Note: the PDK is modified. The flow below ran on IHP SG13G2 with a modified .lib file, in which the cells' delays, pin capacitances and power were randomly rescaled. The results are therefore not those of the original IHP SG13G2. The other PDK files (.lef, .gds, wire RC) are unchanged.

--- config.mk ---
export PLATFORM = ihp-sg13g2
export DESIGN_NAME = gf163_inverter
export DESIGN_NICKNAME = d
export VERILOG_FILES = /design/src/rtl/gf163_pkg.sv /design/src/rtl/gf163_deg_cmp.sv /design/src/rtl/gf163_inverter.sv
export SDC_FILE = /design/constraint.sdc
export NUM_CORES = 2
export LEC_CHECK = 0
export BUFFER_PORTS_ARGS = -buffer_cell sg13g2_buf_1
export CAP_MARGIN = 10
export CORE_MARGIN = 24
export CORE_UTILIZATION = 35
export DETAILED_ROUTE_END_ITERATION = 7
export HOLD_SLACK_MARGIN = 0.06
export LIB_FILES = /design/modified/sg13g2_stdcell_typ_1p20V_25C.lib
export PLACE_DENSITY_LB_ADDON = 0.15
export SYNTH_ARGS = -nofsm -noshare
export SYNTH_HDL_FRONTEND = slang
export SYNTH_SLANG_ARGS = --single-unit
--- constraint.sdc ---
create_clock -name clk -period 6 [get_ports clk]
set_clock_uncertainty 0.15 [all_clocks]
set_input_delay 0.9 -clock clk [delete_from_list [all_inputs] [get_ports clk]]
set_output_delay 0.9 -clock clk [all_outputs]
set_load 0.03 [all_outputs]
--- src/rtl/gf163_pkg.sv ---
// gf163_pkg: shared constants and types for the GF(2^163) inverter.
// Field polynomial f(x) = x^163 + x^7 + x^6 + x^3 + 1.
package gf163_pkg;
  localparam int M = 163;
  localparam int MAX_CYC = 650;
  localparam logic [M:0] F_POLY = (164'd1 << 163) | 164'hC9;

  typedef logic [M-1:0] gf_elem_t;
  typedef enum logic [1:0] {IDLE, RUN, FIN} state_t;

  // g / x mod f : add f when g is odd so the shift is exact
  function automatic gf_elem_t gf_half(input gf_elem_t g);
    logic [M:0] t;
    t = g[0] ? ({1'b0, g} ^ F_POLY) : {1'b0, g};
    return t[M:1];
  endfunction
endpackage

--- src/rtl/gf163_deg_cmp.sv ---
// gf163_deg_cmp: compares polynomial degrees of u and v.
// Two priority encoders feed one magnitude compare.
module gf163_deg_cmp
  import gf163_pkg::*;
(
  input  logic [M:0] u,
  input  logic [M:0] v,
  output logic       u_gt_v
);
  logic [7:0] du;
  logic [7:0] dv;

  // highest set bit index of each operand
  always_comb begin
    du = '0;
    dv = '0;
    for (int i = 0; i <= M; i++) begin
      if (u[i]) du = 8'(i);
      if (v[i]) dv = 8'(i);
    end
  end

  assign u_gt_v = du > dv;
endmodule

--- src/rtl/gf163_inverter.sv ---
// gf163_inverter: binary extended Euclid inverter over GF(2^163).
// Optional macro GF_INV_CYCLE_COUNT_EN adds the cycles output.
module gf163_inverter
  import gf163_pkg::*;
(
  input  logic           clk,
  input  logic           rst_n,
  input  logic           start,
  input  logic [M-1:0]   a,
  output logic           busy,
  output logic           done,
  output logic [M-1:0]   o,
  output logic           err
`ifdef GF_INV_CYCLE_COUNT_EN
  ,
  output logic [9:0]     cycles
`endif
);
  state_t     state, state_n;
  logic [M:0] u, u_n, v, v_n;
  gf_elem_t   g1, g1_n, g2, g2_n;
  gf_elem_t   o_n;
  logic [9:0] cyc, cyc_n;
  logic       err_n, busy_n, done_n;
  logic       u_gt_v;

  gf163_deg_cmp u_deg (
    .u      (u),
    .v      (v),
    .u_gt_v (u_gt_v)
  );

  // next-state and datapath update; one Euclid step per RUN cycle
  always_comb begin
    state_n = state;
    u_n     = u;
    v_n     = v;
    g1_n    = g1;
    g2_n    = g2;
    cyc_n   = cyc;
    o_n     = o;
    err_n   = err;
    busy_n  = busy;
    done_n  = 1'b0;
    unique case (state)
      IDLE: begin
        if (start && !busy) begin
          u_n    = {1'b0, a};
          v_n    = F_POLY;
          g1_n   = gf_elem_t'(1);
          g2_n   = '0;
          cyc_n  = '0;
          busy_n = 1'b1;
          if (a == '0) begin
            err_n   = 1'b1;
            o_n     = '0;
            state_n = FIN;
          end else begin
            err_n   = 1'b0;
            state_n = RUN;
          end
        end
      end
      RUN: begin
        cyc_n = cyc + 10'd1;
        if (u == (M+1)'(1)) begin
          o_n     = g1;
          state_n = FIN;
        end else if (v == (M+1)'(1)) begin
          o_n     = g2;
          state_n = FIN;
        end else if (cyc == 10'(MAX_CYC - 1)) begin
          err_n   = 1'b1;
          o_n     = '0;
          state_n = FIN;
        end else if (!u[0]) begin
          u_n  = u >> 1;
          g1_n = gf_half(g1);
        end else if (!v[0]) begin
          v_n  = v >> 1;
          g2_n = gf_half(g2);
        end else if (u_gt_v) begin
          u_n  = u ^ v;
          g1_n = g1 ^ g2;
        end else begin
          v_n  = v ^ u;
          g2_n = g2 ^ g1;
        end
      end
      FIN: begin
        done_n  = 1'b1;
        busy_n  = 1'b0;
        state_n = IDLE;
      end
      default: state_n = IDLE;
    endcase
  end

  // state and datapath registers
  always_ff @(posedge clk or negedge rst_n) begin
    if (!rst_n) begin
      state <= IDLE;
      u     <= '0;
      v     <= '0;
      g1    <= '0;
      g2    <= '0;
      cyc   <= '0;
      o     <= '0;
      err   <= 1'b0;
      busy  <= 1'b0;
      done  <= 1'b0;
    end else begin
      state <= state_n;
      u     <= u_n;
      v     <= v_n;
      g1    <= g1_n;
      g2    <= g2_n;
      cyc   <= cyc_n;
      o     <= o_n;
      err   <= err_n;
      busy  <= busy_n;
      done  <= done_n;
    end
  end

`ifdef GF_INV_CYCLE_COUNT_EN
  // latch the RUN cycle count alongside the result
  always_ff @(posedge clk or negedge rst_n) begin
    if (!rst_n) cycles <= '0;
    else if (state == FIN) cycles <= cyc;
  end
`endif
endmodule

--- ihp-sg13g2_excerpts/config.mk ---
# Some lines of ihp-sg13g2/config.mk
# The design's config.mk overrides what is set with ?=.
export DONT_USE_CELLS += \
sg13g2_lgcp_1 \
sg13g2_sighold \
sg13g2_slgcp_1 \
sg13g2_dfrbp_2
export IO_PLACER_V ?= Metal2
export IO_PLACER_H ?= Metal3
export CORE_MARGIN ?= 17.5
export PLACE_DENSITY ?= 0.65
export MIN_ROUTING_LAYER    ?= Metal2
export MAX_ROUTING_LAYER    ?= Metal5
--- ihp-sg13g2_excerpts/tech.lef ---
# Some lines of ihp-sg13g2/lef/sg13g2_tech.lef
LAYER Metal2
  TYPE ROUTING ;
  DIRECTION VERTICAL ;
  PITCH 0.48 ;
  WIDTH 0.20 ;
END Metal2
LAYER Metal3
  TYPE ROUTING ;
  DIRECTION HORIZONTAL ;
  PITCH 0.42 ;
  WIDTH 0.20 ;
END Metal3
LAYER Metal4
  TYPE ROUTING ;
  DIRECTION VERTICAL ;
  PITCH 0.48 ;
  WIDTH 0.20 ;
END Metal4
LAYER Metal5
  TYPE ROUTING ;
  DIRECTION HORIZONTAL ;
  PITCH 0.42 ;
  WIDTH 0.20 ;
END Metal5
# Some lines of ihp-sg13g2/lef/sg13g2_stdcell.lef
SITE CoreSite
  CLASS CORE ;
  SIZE 0.48 BY 3.78 ;
END CoreSite
--- ihp-sg13g2_excerpts/setRC.tcl ---
# Some lines of ihp-sg13g2/setRC.tcl
# kohm/um and pF/um, for estimates until the routed wires are extracted.
set_layer_rc -layer Metal2 -resistance 2.53519E-03 -capacitance 1.69121E-04
set_layer_rc -layer Metal3 -resistance 1.54329E-03 -capacitance 1.82832E-04
set_layer_rc -layer Metal4 -resistance 6.31424E-04 -capacitance 1.66454E-04
set_layer_rc -layer Metal5 -resistance 6.84051E-04 -capacitance 8.57431E-05
set_wire_rc -signal -resistance 2.07259E-03 -capacitance 1.73072E-04
set_wire_rc -clock -resistance 2.48603E-03 -capacitance 1.44812E-04
--- ihp-sg13g2_excerpts/modified/cells.lib ---
/* Modified .lib (not the original IHP SG13G2 values) */
/* An excerpt, not the whole library; the values are the modified ones that the flow read. It holds,
   for a selection of cell families, the type with the most instances after synthesis. It also
   covers part of the worst setup path after layout. Delay tables are given for some arcs of that
   path, cut to the rows and columns near its slews and loads. Where several tables fit an arc's
   edges, the slowest sets its delay; tables that set no delay on this path are left out. Further
   tables are examples, with their first few index points only. Other cells, attributes and tables
   are omitted. */
/* /design/modified/sg13g2_stdcell_typ_1p20V_25C.lib (modified) */
library (sg13g2_stdcell_typ_1p20V_25C) {
  delay_model : table_lookup;
  capacitive_load_unit (1,pf);
  leakage_power_unit : "1pW";
  time_unit : "1ns";
  voltage_unit : "1V";
  nom_voltage : 1.2;
  power_lut_template (POWER_7x7ds1) {
    variable_1 : input_transition_time;
    variable_2 : total_output_net_capacitance;
  }
  lu_table_template (TIMING_DELAY_7x7ds1) {
    variable_1 : input_net_transition;
    variable_2 : total_output_net_capacitance;
  }
  power_lut_template (passive_POWER_7x1ds1) {
    variable_1 : input_transition_time;
  }
  cell (sg13g2_a221oi_1) {
    area : 14.5152;
    pin (Y) {
      direction : "output";
      function : "!((A1*A2)+(B1*B2)+C1)";
      timing () {
        related_pin : "A1";
        timing_sense : negative_unate;
        timing_type : combinational;
        when : "(A2 * B1 * !B2 * !C1)";
        cell_rise (TIMING_DELAY_7x7ds1) {
          index_1 ("0.174, 0.3294, 0.6408");
          index_2 ("0.001, 0.0234");
          values ( \
            "0.215187, 0.501447", \
            "0.254452, 0.558713", \
            "0.304903, 0.654961" \
          );
        }
      }
    }
    pin (A1) {
      direction : "input";
      capacitance : 0.00231391;
    }
    pin (A2) {
      direction : "input";
      capacitance : 0.00234193;
    }
    pin (B1) {
      direction : "input";
      capacitance : 0.00228113;
    }
    pin (B2) {
      direction : "input";
      capacitance : 0.00235606;
    }
    pin (C1) {
      direction : "input";
      capacitance : 0.0022276;
    }
  }
  cell (sg13g2_a22oi_1) {
    area : 10.8486;
    cell_leakage_power : 115.258;
    pin (Y) {
      direction : "output";
      function : "!((A1*A2)+(B1*B2))";
      internal_power () {
        related_pin : "B2";
        rise_power (POWER_7x7ds1) {
          index_1 ("0.0186, 0.0966");
          index_2 ("0.001, 0.0234, 0.039");
          values ( \
            "0.00180286, 0.0019731, 0.00196488", \
            "0.00161837, 0.00181556, 0.00185766" \
          );
        }
      }
    }
    pin (A1) {
      direction : "input";
      capacitance : 0.00242082;
    }
    pin (A2) {
      direction : "input";
      capacitance : 0.00241464;
    }
    pin (B1) {
      direction : "input";
      capacitance : 0.00236954;
    }
    pin (B2) {
      direction : "input";
      capacitance : 0.002352;
    }
  }
  cell (sg13g2_and2_1) {
    area : 9.072;
    cell_leakage_power : 211.919;
    pin (X) {
      direction : "output";
      function : "(A*B)";
    }
    pin (A) {
      direction : "input";
      capacitance : 0.00193235;
    }
    pin (B) {
      direction : "input";
      capacitance : 0.00192745;
    }
  }
  cell (sg13g2_and3_1) {
    area : 12.7008;
    pin (X) {
      direction : "output";
      function : "(A*B*C)";
      timing () {
        related_pin : "B";
        timing_sense : positive_unate;
        timing_type : combinational;
        cell_fall (TIMING_DELAY_7x7ds1) {
          index_1 ("0.0186, 0.0966");
          index_2 ("0.039, 0.0648, 0.108");
          values ( \
            "0.250515, 0.341319, 0.493153", \
            "0.310427, 0.401552, 0.553493" \
          );
        }
      }
    }
    pin (A) {
      direction : "input";
      capacitance : 0.00192715;
    }
    pin (B) {
      direction : "input";
      capacitance : 0.00191095;
    }
    pin (C) {
      direction : "input";
      capacitance : 0.00191708;
    }
  }
  cell (sg13g2_buf_1) {
    area : 7.2576;
    cell_leakage_power : 155.547;
    pin (X) {
      direction : "output";
      function : "A";
    }
    pin (A) {
      direction : "input";
      capacitance : 0.00167491;
    }
  }
  cell (sg13g2_buf_2) {
    area : 9.072;
    pin (X) {
      direction : "output";
      function : "A";
      timing () {
        related_pin : "A";
        timing_sense : positive_unate;
        timing_type : combinational;
        cell_rise (TIMING_DELAY_7x7ds1) {
          index_1 ("0.0186, 0.0966, 0.174");
          index_2 ("0.001, 0.0468");
          values ( \
            "0.0728888, 0.164063", \
            "0.121561, 0.21414", \
            "0.153053, 0.247558" \
          );
        }
      }
    }
    pin (A) {
      direction : "input";
      capacitance : 0.00193825;
    }
  }
  cell (sg13g2_dfrbpq_1) {
    area : 48.9888;
    cell_leakage_power : 643.25;
    pin (Q) {
      direction : "output";
      function : "IQ";
      timing () {
        related_pin : "CLK";
        timing_sense : non_unate;
        timing_type : rising_edge;
        cell_fall (TIMING_DELAY_7x7ds1) {
          index_1 ("0.0186, 0.0966");
          index_2 ("0.0234, 0.039");
          values ( \
            "0.267671, 0.311976", \
            "0.315972, 0.360452" \
          );
        }
      }
    }
    pin (CLK) {
      direction : "input";
      capacitance : 0.00229883;
      internal_power () {
        rise_power (passive_POWER_7x1ds1) {
          index_1 ("0.0186, 0.0966, 0.174");
          values ( \
            "0.0112677, 0.0108737, 0.0109006" \
          );
        }
      }
    }
    pin (D) {
      direction : "input";
      capacitance : 0.00117828;
    }
    pin (RESET_B) {
      direction : "input";
      capacitance : 0.00422193;
    }
    ff (IQ,IQN) {
      clear : "RESET_B'";
      clocked_on : "CLK";
      next_state : "D";
    }
  }
  cell (sg13g2_inv_1) {
    area : 5.4432;
    cell_leakage_power : 93.2447;
    pin (Y) {
      direction : "output";
      function : "!(A)";
      timing () {
        related_pin : "A";
        timing_sense : negative_unate;
        timing_type : combinational;
        cell_rise (TIMING_DELAY_7x7ds1) {
          index_1 ("0.0966, 0.174");
          index_2 ("0.001, 0.0234, 0.039, 0.0648");
          values ( \
            "0.0677168, 0.216544, 0.292981, 0.414717", \
            "0.0840808, 0.273751, 0.359103, 0.48612" \
          );
        }
      }
    }
    pin (A) {
      direction : "input";
      capacitance : 0.0031542;
    }
  }
  cell (sg13g2_mux2_1) {
    area : 18.144;
    cell_leakage_power : 290.68;
    pin (X) {
      direction : "output";
      function : "(!S*A0)+(S*A1)";
      timing () {
        related_pin : "A0";
        timing_sense : positive_unate;
        timing_type : combinational;
        cell_rise (TIMING_DELAY_7x7ds1) {
          index_1 ("0.0186, 0.0966, 0.174");
          index_2 ("0.001, 0.0234, 0.039");
          values ( \
            "0.120532, 0.228273, 0.295996", \
            "0.174713, 0.282962, 0.350832", \
            "0.211583, 0.321194, 0.389282" \
          );
        }
      }
    }
    pin (A0) {
      direction : "input";
      capacitance : 0.00278055;
    }
    pin (A1) {
      direction : "input";
      capacitance : 0.00288461;
    }
    pin (S) {
      direction : "input";
      capacitance : 0.00505031;
    }
  }
  cell (sg13g2_nand2_1) {
    area : 7.2576;
    cell_leakage_power : 73.121;
    pin (Y) {
      direction : "output";
      function : "!(A*B)";
      timing () {
        related_pin : "A";
        timing_sense : negative_unate;
        timing_type : combinational;
        cell_rise (TIMING_DELAY_7x7ds1) {
          index_1 ("0.0186, 0.0966, 0.174");
          index_2 ("0.001, 0.0234, 0.039");
          values ( \
            "0.0236267, 0.0903347, 0.1353", \
            "0.0454538, 0.134694, 0.181263", \
            "0.0563465, 0.16984, 0.221971" \
          );
        }
      }
    }
    pin (A) {
      direction : "input";
      capacitance : 0.00256848;
    }
    pin (B) {
      direction : "input";
      capacitance : 0.00265053;
    }
  }
  cell (sg13g2_nor3_1) {
    area : 9.072;
    cell_leakage_power : 152.135;
    pin (Y) {
      direction : "output";
      function : "!(A+B+C)";
    }
    pin (A) {
      direction : "input";
      capacitance : 0.00261955;
    }
    pin (B) {
      direction : "input";
      capacitance : 0.00262937;
    }
    pin (C) {
      direction : "input";
      capacitance : 0.00252192;
    }
  }
  cell (sg13g2_nor4_1) {
    area : 10.8864;
    pin (Y) {
      direction : "output";
      function : "!(A+B+C+D)";
      timing () {
        related_pin : "C";
        timing_sense : negative_unate;
        timing_type : combinational;
        cell_rise (TIMING_DELAY_7x7ds1) {
          index_1 ("0.174, 0.3294, 0.6408");
          index_2 ("0.0234, 0.039");
          values ( \
            "0.514436, 0.742708", \
            "0.575661, 0.806198", \
            "0.686212, 0.930513" \
          );
        }
      }
    }
    pin (A) {
      direction : "input";
      capacitance : 0.00259847;
    }
    pin (B) {
      direction : "input";
      capacitance : 0.00261261;
    }
    pin (C) {
      direction : "input";
      capacitance : 0.00258593;
    }
    pin (D) {
      direction : "input";
      capacitance : 0.00246435;
    }
  }
  cell (sg13g2_o21ai_1) {
    area : 9.072;
    cell_leakage_power : 197.558;
    pin (Y) {
      direction : "output";
      function : "!((A1+A2)*B1)";
      timing () {
        related_pin : "A1";
        timing_sense : negative_unate;
        timing_type : combinational;
        cell_fall (TIMING_DELAY_7x7ds1) {
          index_1 ("0.174, 0.3294, 0.6408, 1.263");
          index_2 ("0.001, 0.0234");
          values ( \
            "0.149211, 0.342455", \
            "0.18504, 0.422551", \
            "0.228403, 0.54524", \
            "0.276783, 0.718997" \
          );
        }
      }
      internal_power () {
        related_pin : "B1";
        rise_power (POWER_7x7ds1) {
          index_1 ("0.0186, 0.0966, 0.174");
          index_2 ("0.001, 0.0234, 0.039");
          values ( \
            "0.00112199, 0.00146223, 0.00145718", \
            "0.00102038, 0.00130586, 0.00133168", \
            "0.00111862, 0.00121003, 0.00130036" \
          );
        }
      }
    }
    pin (A1) {
      direction : "input";
      capacitance : 0.0034727;
    }
    pin (A2) {
      direction : "input";
      capacitance : 0.00344082;
    }
    pin (B1) {
      direction : "input";
      capacitance : 0.00330592;
    }
  }
  cell (sg13g2_or2_1) {
    area : 9.072;
    cell_leakage_power : 95.3628;
    pin (X) {
      direction : "output";
      function : "(A+B)";
      timing () {
        related_pin : "A";
        timing_sense : positive_unate;
        timing_type : combinational;
        cell_rise (TIMING_DELAY_7x7ds1) {
          index_1 ("0.0186, 0.0966");
          index_2 ("0.001, 0.0234, 0.039");
          values ( \
            "0.074404, 0.16149, 0.218822", \
            "0.12346, 0.211237, 0.268638" \
          );
        }
      }
    }
    pin (A) {
      direction : "input";
      capacitance : 0.00195031;
    }
    pin (B) {
      direction : "input";
      capacitance : 0.00181472;
    }
  }
  cell (sg13g2_xor2_1) {
    area : 14.5152;
    cell_leakage_power : 282.77;
    pin (X) {
      direction : "output";
      function : "(A^B)";
      timing () {
        related_pin : "A";
        timing_sense : non_unate;
        timing_type : combinational;
        cell_rise (TIMING_DELAY_7x7ds1) {
          index_1 ("0.0186, 0.0966");
          index_2 ("0.001, 0.0234");
          values ( \
            "0.0587262, 0.190667", \
            "0.0873396, 0.223767" \
          );
        }
      }
    }
    pin (A) {
      direction : "input";
      capacitance : 0.00488348;
    }
    pin (B) {
      direction : "input";
      capacitance : 0.00436527;
    }
  }
}
The following results are with the modified .lib, not the original.
[Yosys cells after proc, flatten, opt, wreduce, memory -nomap -nowiden]
Index checks and enable logic that the tools add are counted.
Storage, ports and cells
  register bits after elaboration: 832
  bits of input ports: 166
  output and inout bits: 166
  logic and storage cells: 432
Operators by class
  add/sub/neg operators: 1
  order comparisons: 1
  equality and inequality tests: 16
  multiplexer cells: 383
  bitwise gates (word level): 4
  reductions and logical operators: 15
Operators with widths (number)
  two-way mux 163 bit: 19
  two-way mux 164 bit: 16
  one-hot mux 163 bit (2 select lines): 3
  two-way mux 7 bit: 128
  one-hot mux 164 bit (2 select lines): 2
  two-way mux 8 bit: 72
  two-way mux 6 bit: 64
  == test 164 x 1 -> 1 bit, second input constant: 2
  XOR 164 bit: 1
  zero test 163 bit: 1
  XOR 163 bit: 1
  two-way mux 5 bit: 32
  two-way mux 4 bit: 16
  two-way mux 3 bit: 8
  one-hot mux 10 bit (2 select lines): 1
  two-way mux 2 bit: 9
  != test 2 bit, second input constant: 7
  AND reduction 7 bit: 2
  adder 10 x 1 -> 10 bit, second input constant: 1
  == test 10 bit, second input constant: 1
  two-way mux 10 bit: 1
  inverter 4 -> 5 bit: 2
  AND reduction 5 bit: 2
  two-way mux 1 bit: 9
  other kinds (15): 20

[Longest topological paths before layout]
  depth in word-level cells: 171
  gate-level depth with buffers: 21
  mapped depth without buffers: 13

[Cells and area by module]
Synthesis repeated with hierarchy kept, for this count alone.
Second synthesis, totals
  cells, all modules: 7712
  area, all modules: 107440.3 um2
Modules (own cells, without submodules)
  gf163_inverter: instances 1, cells each 6764, area an instance 98625.9 um2, sequential area each 40758.7 um2
  gf163_deg_cmp: instances 1, cells each 948, area an instance 8814.4 um2, sequential area each 0.0 um2

[Worst setup path before layout]
OpenSTA, ideal clock, no wires.
  kind: reg2reg
  start: register u[129]
  end: register v[58]
  library setup time: 0.172 ns
  arrival: 2.908 ns
  data required time: 5.678 ns
  setup slack: 2.770 ns
  cell stages (with the launch flop): 21
  buffers on the path: 7
  period minus slack after synthesis: 3.230 ns
  cells stage by stage: dfrbpq_1 buf_4 nor3_1 and3_1 buf_1 and3_1 buf_2 and2_1 nor4_1 a221oi_1 a221oi_1 o21ai_1 a21o_1 and3_1 buf_8 o21ai_1 buf_8 buf_16 buf_16 o21ai_1 o21ai_1
On the way
  cells in the longest elaborated chain, start to end: 38
  elaborated cells on any way between the ends: 40
  classes of those cells: order compare: 1; eq/ne: 3; mux: 35; reduce/logical: 1
RTL lines
  start, declared: line gf163_inverter.sv:20  | logic [M:0] u, u_n, v, v_n;
  start signal, assigned: line gf163_inverter.sv:114  | u <= u_n;
  two-way mux 8 bit (35 in series): line gf163_deg_cmp.sv:18  | if (u[i]) du = 8'(i);
  greater-than comparator 8 bit: line gf163_deg_cmp.sv:23  | assign u_gt_v = du > dv;
  != test 3 bit (no source line)
  AND reduction 7 bit (no source line) *
  end signal, assigned: line gf163_inverter.sv:115  | v <= v_n;
  end, declared: line gf163_inverter.sv:20
Mark *: on every way between the ends. The rest lies on a longest branch, timed or not.
A chain may end at the register's enable or synchronous reset.

[Final worst setup path]
  start: register u[4]
  end: register v[126]
On the way
  cells in the longest elaborated chain, start to end: 163
  elaborated cells on any way between the ends: 165
  classes of those cells: order compare: 1; eq/ne: 3; mux: 160; reduce/logical: 1
RTL lines (line)
  two-way mux 3 bit (4 in series): gf163_deg_cmp.sv:18
  two-way mux 4 bit (8 in series): gf163_deg_cmp.sv:18
  two-way mux 5 bit (16 in series): gf163_deg_cmp.sv:18
  two-way mux 6 bit (32 in series): gf163_deg_cmp.sv:18
  two-way mux 7 bit (64 in series): gf163_deg_cmp.sv:18
  two-way mux 8 bit (36 in series): gf163_deg_cmp.sv:18
  greater-than comparator 8 bit: gf163_deg_cmp.sv:23
  != test 3 bit (no source line)
  AND reduction 7 bit (no source line) *
Marks and branches as above.

[Cells and area after synthesis, for the excerpt's cell types]
Cells by type
  o21ai_1: number 929, area of all instances 8427.9 um2
  dfrbpq_1: number 832, area of all instances 40758.7 um2
  buf_1: number 726, area of all instances 5269.0 um2
  a22oi_1: number 650, area of all instances 7051.6 um2
  nand2_1: number 565, area of all instances 4100.5 um2
  nor3_1: number 558, area of all instances 5062.2 um2
  inv_1: number 508, area of all instances 2765.1 um2
  buf_2: number 237, area of all instances 2150.1 um2
  nor4_1: number 119, area of all instances 1295.5 um2
  a221oi_1: number 25, area of all instances 362.9 um2
  and2_1: number 22, area of all instances 199.6 um2
  or2_1: number 21, area of all instances 190.5 um2
  and3_1: number 13, area of all instances 165.1 um2
  xor2_1: number 8, area of all instances 116.1 um2
  mux2_1: number 3, area of all instances 54.4 um2
  other types (22): number 1989, area of all instances 22328.0 um2
  all cells: number 7205, area of all instances 100297.2 um2

[Slew, load and delay along the final worst setup path]
With extracted wires. A load is pins plus wire; the timer also models wire resistance, so a delay can differ from the table's value at that load.
Launch
  kind: reg2reg
  clock arrival at the launching flip-flop: 0.4694 ns
Arc by arc
  dfrbpq_1: arc CLK to Q, transitions rise to fall, input wire delay 0.0000 ns, slew at the input 0.0322 ns, fanout 6, load capacitance 0.0275 pF, arc delay 0.2873 ns, arrival at the output 0.7567 ns
  inv_1: arc A to Y, transitions fall to rise, input wire delay 0.0002 ns, slew at the input 0.1150 ns, fanout 5, load capacitance 0.0257 pF, arc delay 0.2417 ns, arrival at the output 0.9987 ns
  a221oi_1: arc A1 to Y, transitions rise to fall, input wire delay 0.0000 ns, slew at the input 0.2042 ns, fanout 1, load capacitance 0.0114 pF, arc delay 0.2460 ns, arrival at the output 1.2448 ns
  o21ai_1: arc A1 to Y, transitions fall to rise, input wire delay 0.0002 ns, slew at the input 0.1901 ns, fanout 1, load capacitance 0.0212 pF, arc delay 0.4512 ns, arrival at the output 1.6961 ns
  a221oi_1: arc A1 to Y, transitions rise to fall, input wire delay 0.0006 ns, slew at the input 0.4061 ns, fanout 1, load capacitance 0.0106 pF, arc delay 0.3166 ns, arrival at the output 2.0133 ns
  nor4_1: arc C to Y, transitions fall to rise, input wire delay 0.0002 ns, slew at the input 0.2385 ns, fanout 1, load capacitance 0.0296 pF, arc delay 0.6307 ns, arrival at the output 2.6443 ns
  o21ai_1: arc A1 to Y, transitions rise to fall, input wire delay 0.0014 ns, slew at the input 0.6720 ns, fanout 1, load capacitance 0.0029 pF, arc delay 0.2585 ns, arrival at the output 2.9042 ns
  a221oi_1: arc A1 to Y, transitions fall to rise, input wire delay 0.0000 ns, slew at the input 0.1879 ns, fanout 1, load capacitance 0.0064 pF, arc delay 0.2884 ns, arrival at the output 3.1927 ns
  o21ai_1: arc B1 to Y, transitions rise to fall, input wire delay 0.0001 ns, slew at the input 0.2292 ns, fanout 1, load capacitance 0.0042 pF, arc delay 0.1472 ns, arrival at the output 3.3399 ns
  a21o_1: arc A2 to X, transitions fall to fall, input wire delay 0.0000 ns, slew at the input 0.1145 ns, fanout 2, load capacitance 0.0086 pF, arc delay 0.2209 ns, arrival at the output 3.5608 ns
  and3_1: arc B to X, transitions fall to fall, input wire delay 0.0001 ns, slew at the input 0.0598 ns, fanout 6, load capacitance 0.0486 pF, arc delay 0.3147 ns, arrival at the output 3.8756 ns
  o21ai_1: arc A1 to Y, transitions fall to rise, input wire delay 0.0022 ns, slew at the input 0.2467 ns, fanout 1, load capacitance 0.0042 pF, arc delay 0.2523 ns, arrival at the output 4.1301 ns
  buf_2: arc A to X, transitions rise to rise, input wire delay 0.0000 ns, slew at the input 0.1655 ns, fanout 3, load capacitance 0.0153 pF, arc delay 0.1789 ns, arrival at the output 4.3090 ns
  buf_2: arc A to X, transitions rise to rise, input wire delay 0.0004 ns, slew at the input 0.0604 ns, fanout 2, load capacitance 0.0171 pF, arc delay 0.1312 ns, arrival at the output 4.4406 ns
  buf_1: arc A to X, transitions rise to rise, input wire delay 0.0004 ns, slew at the input 0.0599 ns, fanout 7, load capacitance 0.0408 pF, arc delay 0.2361 ns, arrival at the output 4.6771 ns
  buf_1: arc A to X, transitions rise to rise, input wire delay 0.0013 ns, slew at the input 0.2230 ns, fanout 8, load capacitance 0.0429 pF, arc delay 0.3051 ns, arrival at the output 4.9835 ns
  buf_1: arc A to X, transitions rise to rise, input wire delay 0.0015 ns, slew at the input 0.2345 ns, fanout 6, load capacitance 0.0370 pF, arc delay 0.2869 ns, arrival at the output 5.2718 ns
  o21ai_1: arc A1 to Y, transitions rise to fall, input wire delay 0.0008 ns, slew at the input 0.2037 ns, fanout 1, load capacitance 0.0048 pF, arc delay 0.1901 ns, arrival at the output 5.4628 ns
  o21ai_1: arc B1 to Y, transitions fall to rise, input wire delay 0.0000 ns, slew at the input 0.1191 ns, fanout 1, load capacitance 0.0017 pF, arc delay 0.0946 ns, arrival at the output 5.5574 ns
At the end point
  arrival: 5.5574 ns
  data required time: 6.1259 ns
  setup slack: 0.5685 ns

The following results are with the modified .lib, not the original.
==> results.cfg <==
[logic_synthesis]
syn-num-nets = 7371
synth_cell_types = 37
avgSynthCellArea_um2 = 13.9
ys.flop_type = dfrbpq_1
yosysWarningCount = 1
synth.top_cells.by_area = dfrbpq_1 41%, o21ai_1 8.4%, a22oi_1 7.0%
syn_area_um2 = 100000
yosys.area.top_type = dfrbpq_1
syn_inst = 7205
synth_seq_area_share_pct = 40.6
synth_seq_cells = 832
synth_top_area_share_pct = 40.6

[worst_setup_path]
cp_cell_sequence = inv_1 > a221oi_1 > o21ai_1 > a221oi_1 > nor4_1 > o21ai_1 > a221oi_1 > o21ai_1 > a21o_1 > and3_1 > o21ai_1 > buf_2 > buf_2 > buf_1 > buf_1 > buf_1 > o21ai_1 > o21ai_1
crit_path_end_kind = register
critPathKind = reg2reg
crit_buf_inv = 6
start_kind = register
cp_max_fo = 8
worstPathRequired_ps = 6130
arrival_ps = 5560
crit_path_max_incr_delay_ps = 630
crit_top_cell = o21ai_1
slowest_stage = nor4_1
cp_top_family = compound AO/OA/AOI/OAI gates

[placed_design]
hpwl_um = 218000
dp.cells = 7293
gp_congestion = 0.522
place_ws_ps = -92.7
io_buffers = 331

[drt]
wire_per_inst_um = 37.2
vias = 52700
ant_nets = 0
drtIter0Drc = 3358
totalWireLength_um = 277000
drt_first_pass_iters = 5
drcViolationCount = 0
vias_per_cell = 7.09

[grt]
grt_first_pass_wirelength_um = 408000
antenna_found_initial = 5
grt_max_degree = 17
first_global_vias = 52800
grt_usage_pct = 10.1
grt-ovfl-total = 0

[die]
coreArea_um2 = 283000
dieWidth_um = 583
num_io_pins = 332
die_h_um = 583
rows = 140
taps = 0
start_util_pct = 35.4
die_area_um2 = 340000

[timing]
relSlewSlack_pct = 56.1
tns_ps = 0
fmax_mhz = 184
hold_viol_final = 0
min_period_ps = 5430
whs_ps = 240
min_period_over_period_pct = 90.5
drv_slew = 0
drv_fanout = 1
finalWorstSetupSlack_ps = 568
tightest_slew_ps = 1100
rsz0062_at_grt = false
setup_violations = 0

[run_status]
violations = fanout limit
status = finished with violations

[hold_path]
hp-class = reg2reg

[finish]
fillCellCount = 18600
area_delta_synth_final_pct = 3.30
layout.cells.non_filler = 7431
final_layout_size_suffix_gt1_share_pct = 3.58
nets = 7587
utilization_pct = 36.6

[power_and_ir_drop]
p_leak_nw = 19200
combPwrFrac_pct = 1.3
p_seq_share_pct = 57.8
p_per_area_nw_per_um2 = 119
p_int_mw = 10.7
max-vdd-ir-drop_mv = 4.07
switching_share_pct = 13.4
p_switching_mw = 1.65
p_clk_share_pct = 40.9

[clocking]
cts_tree = done
cts_buffers = 122
cts_hold_buf = 0
htreeDepth = 4
clock-sinks = 832
cts_buffer_depth = 3
clockRootBuffer = buf_16
insertion_delay_ps = 490
cts.clk_slew.worst_paths_ps = 30

[run]
cap_violations = 0
cells by family (layout without fill, tap and decap cells):
kind of cell    Yosys count  count (layout)  share of synthesized area [%]
compound gates         2204            2204                           21.9
xor+xnor                 10              10                          0.145
buf+inv                1679            1903                           14.6
flops                   832             832                           40.6
mux                       3               3                         0.0543
other cells               0               2                              0
simple gates           2477            2477                           22.6
per-stage QoR:
stage | instance area (um2) | power [mW]
finish | 104000 | 12.3
global placement | 97700 | 7.36
detailed placement | 97700 | 7.36
floorplan | 100000 | 7.21
CTS | 104000 | 12.4
global route | 104000 | 12.6
cell usage in the layout (no fill, tap or decap), types with 22 or more instances in the layout:
master / synthesis / layout
and2_1: 22 / 22
a22oi_1: 650 / 650
nand2_1: 565 / 565
buf_16: 20 / 130
nor2_1: 273 / 273
dfrbpq_1: 832 / 832
nor2b_1: 192 / 192
o21ai_1: 929 / 929
nand4_1: 59 / 59
inv_1: 508 / 508
nor4_2: 45 / 45
buf_2: 237 / 71
a21oi_1: 414 / 414
nand2b_1: 32 / 32
nor4_1: 119 / 119
nand3b_1: 166 / 166
nand3_1: 375 / 375
a221oi_1: 25 / 25
buf_1: 726 / 1189
nor3_1: 558 / 558
a21o_1: 181 / 181
final timing paths:
path                                  startpoint            endpoint  slack, ps  cells after the start
max in group asynchronous                  rst_n  v[157]$_DFFE_PN0P_       2830                      7
worst min register to register   err$_DFFE_PN0P_     err$_DFFE_PN0P_        240                      2
worst max-delay path            u[4]$_DFFE_PN0P_  v[126]$_DFFE_PN0P_        570                     18
worst min-delay path             err$_DFFE_PN0P_     err$_DFFE_PN0P_        240                      2
min in group asynchronous                  rst_n  u[102]$_DFFE_PN0P_       1180                      2
worst max register to register  u[4]$_DFFE_PN0P_  v[126]$_DFFE_PN0P_        570                     18
registers in the layout (all words and copies together) (netlist names):
register and flops:
u 164, v 164, g1 163, g2 163, o 163, cyc 10
state 2, busy 1, done 1, err 1
timing repair:
| action | CTS | global route |
|---|---|---|
| setup buffers | 3 | 1 |
| endpoints found under the setup margin | 13 | 182 |
| pin swaps | 1 | 1 |
| gates resized for setup | 0 | 0 |
synth_stat cells, types with 32 or more instances:
cell,number
dfrbpq_1,832
nand3_1,375
buf_1,726
a21oi_1,414
a22oi_1,650
buf_8,98
nand3b_1,166
nand2_1,565
nor4_1,119
nand2b_1,32
buf_2,237
nor2_1,273
nand4_1,59
nor2b_1,192
buf_4,87
a21o_1,181
nor4_2,45
o21ai_1,929
inv_1,508
nor3_1,558
tightest hold or removal path, stage by stage, from the launching register on:
cell and delay, ps:
dfrbpq_1 230, nor2_1 80, nor2_1 40
layout make-up:
class | instances | area [um2] | area share (%)
sequential | 832 | 40800 | 39.3
multi-input combinational | 4694 | 44900 | 43.3
timing repair buffer | 1260 | 9270 | 8.95
inverter | 511 | 2790 | 2.69
clock buffer | 132 | 5930 | 5.72
antenna | 2 | 10.9 | 0.0105
layer usage:
| layer | wire, um | GRT usage, % | share of wire (%) | up-vias |
|---|---|---|---|---|
| Metal5 | 446 | 0 | 0.16 | - |
| Metal4 | 12100 | 0.470 | 4.4 | 51 |
| Metal3 | 129000 | 17.1 | 47 | 1547 |
| Metal2 | 135000 | 23.3 | 49 | 25100 |
| Metal1 | - | - | - | 26000 |
power by group through the flow:
stage          Clock, mW  Sequential (mW)  Combinational (mW)
2_1_floorplan          0             7.21             0.00348
3_3_place_gp           0             7.20               0.161
3_5_place_dp           0             7.20               0.160
4_1_cts             5.08             7.13               0.161
5_1_grt             5.29             7.13               0.174
6_report            5.04             7.13               0.155
Note: power is estimated with default switching activity, not from simulation.
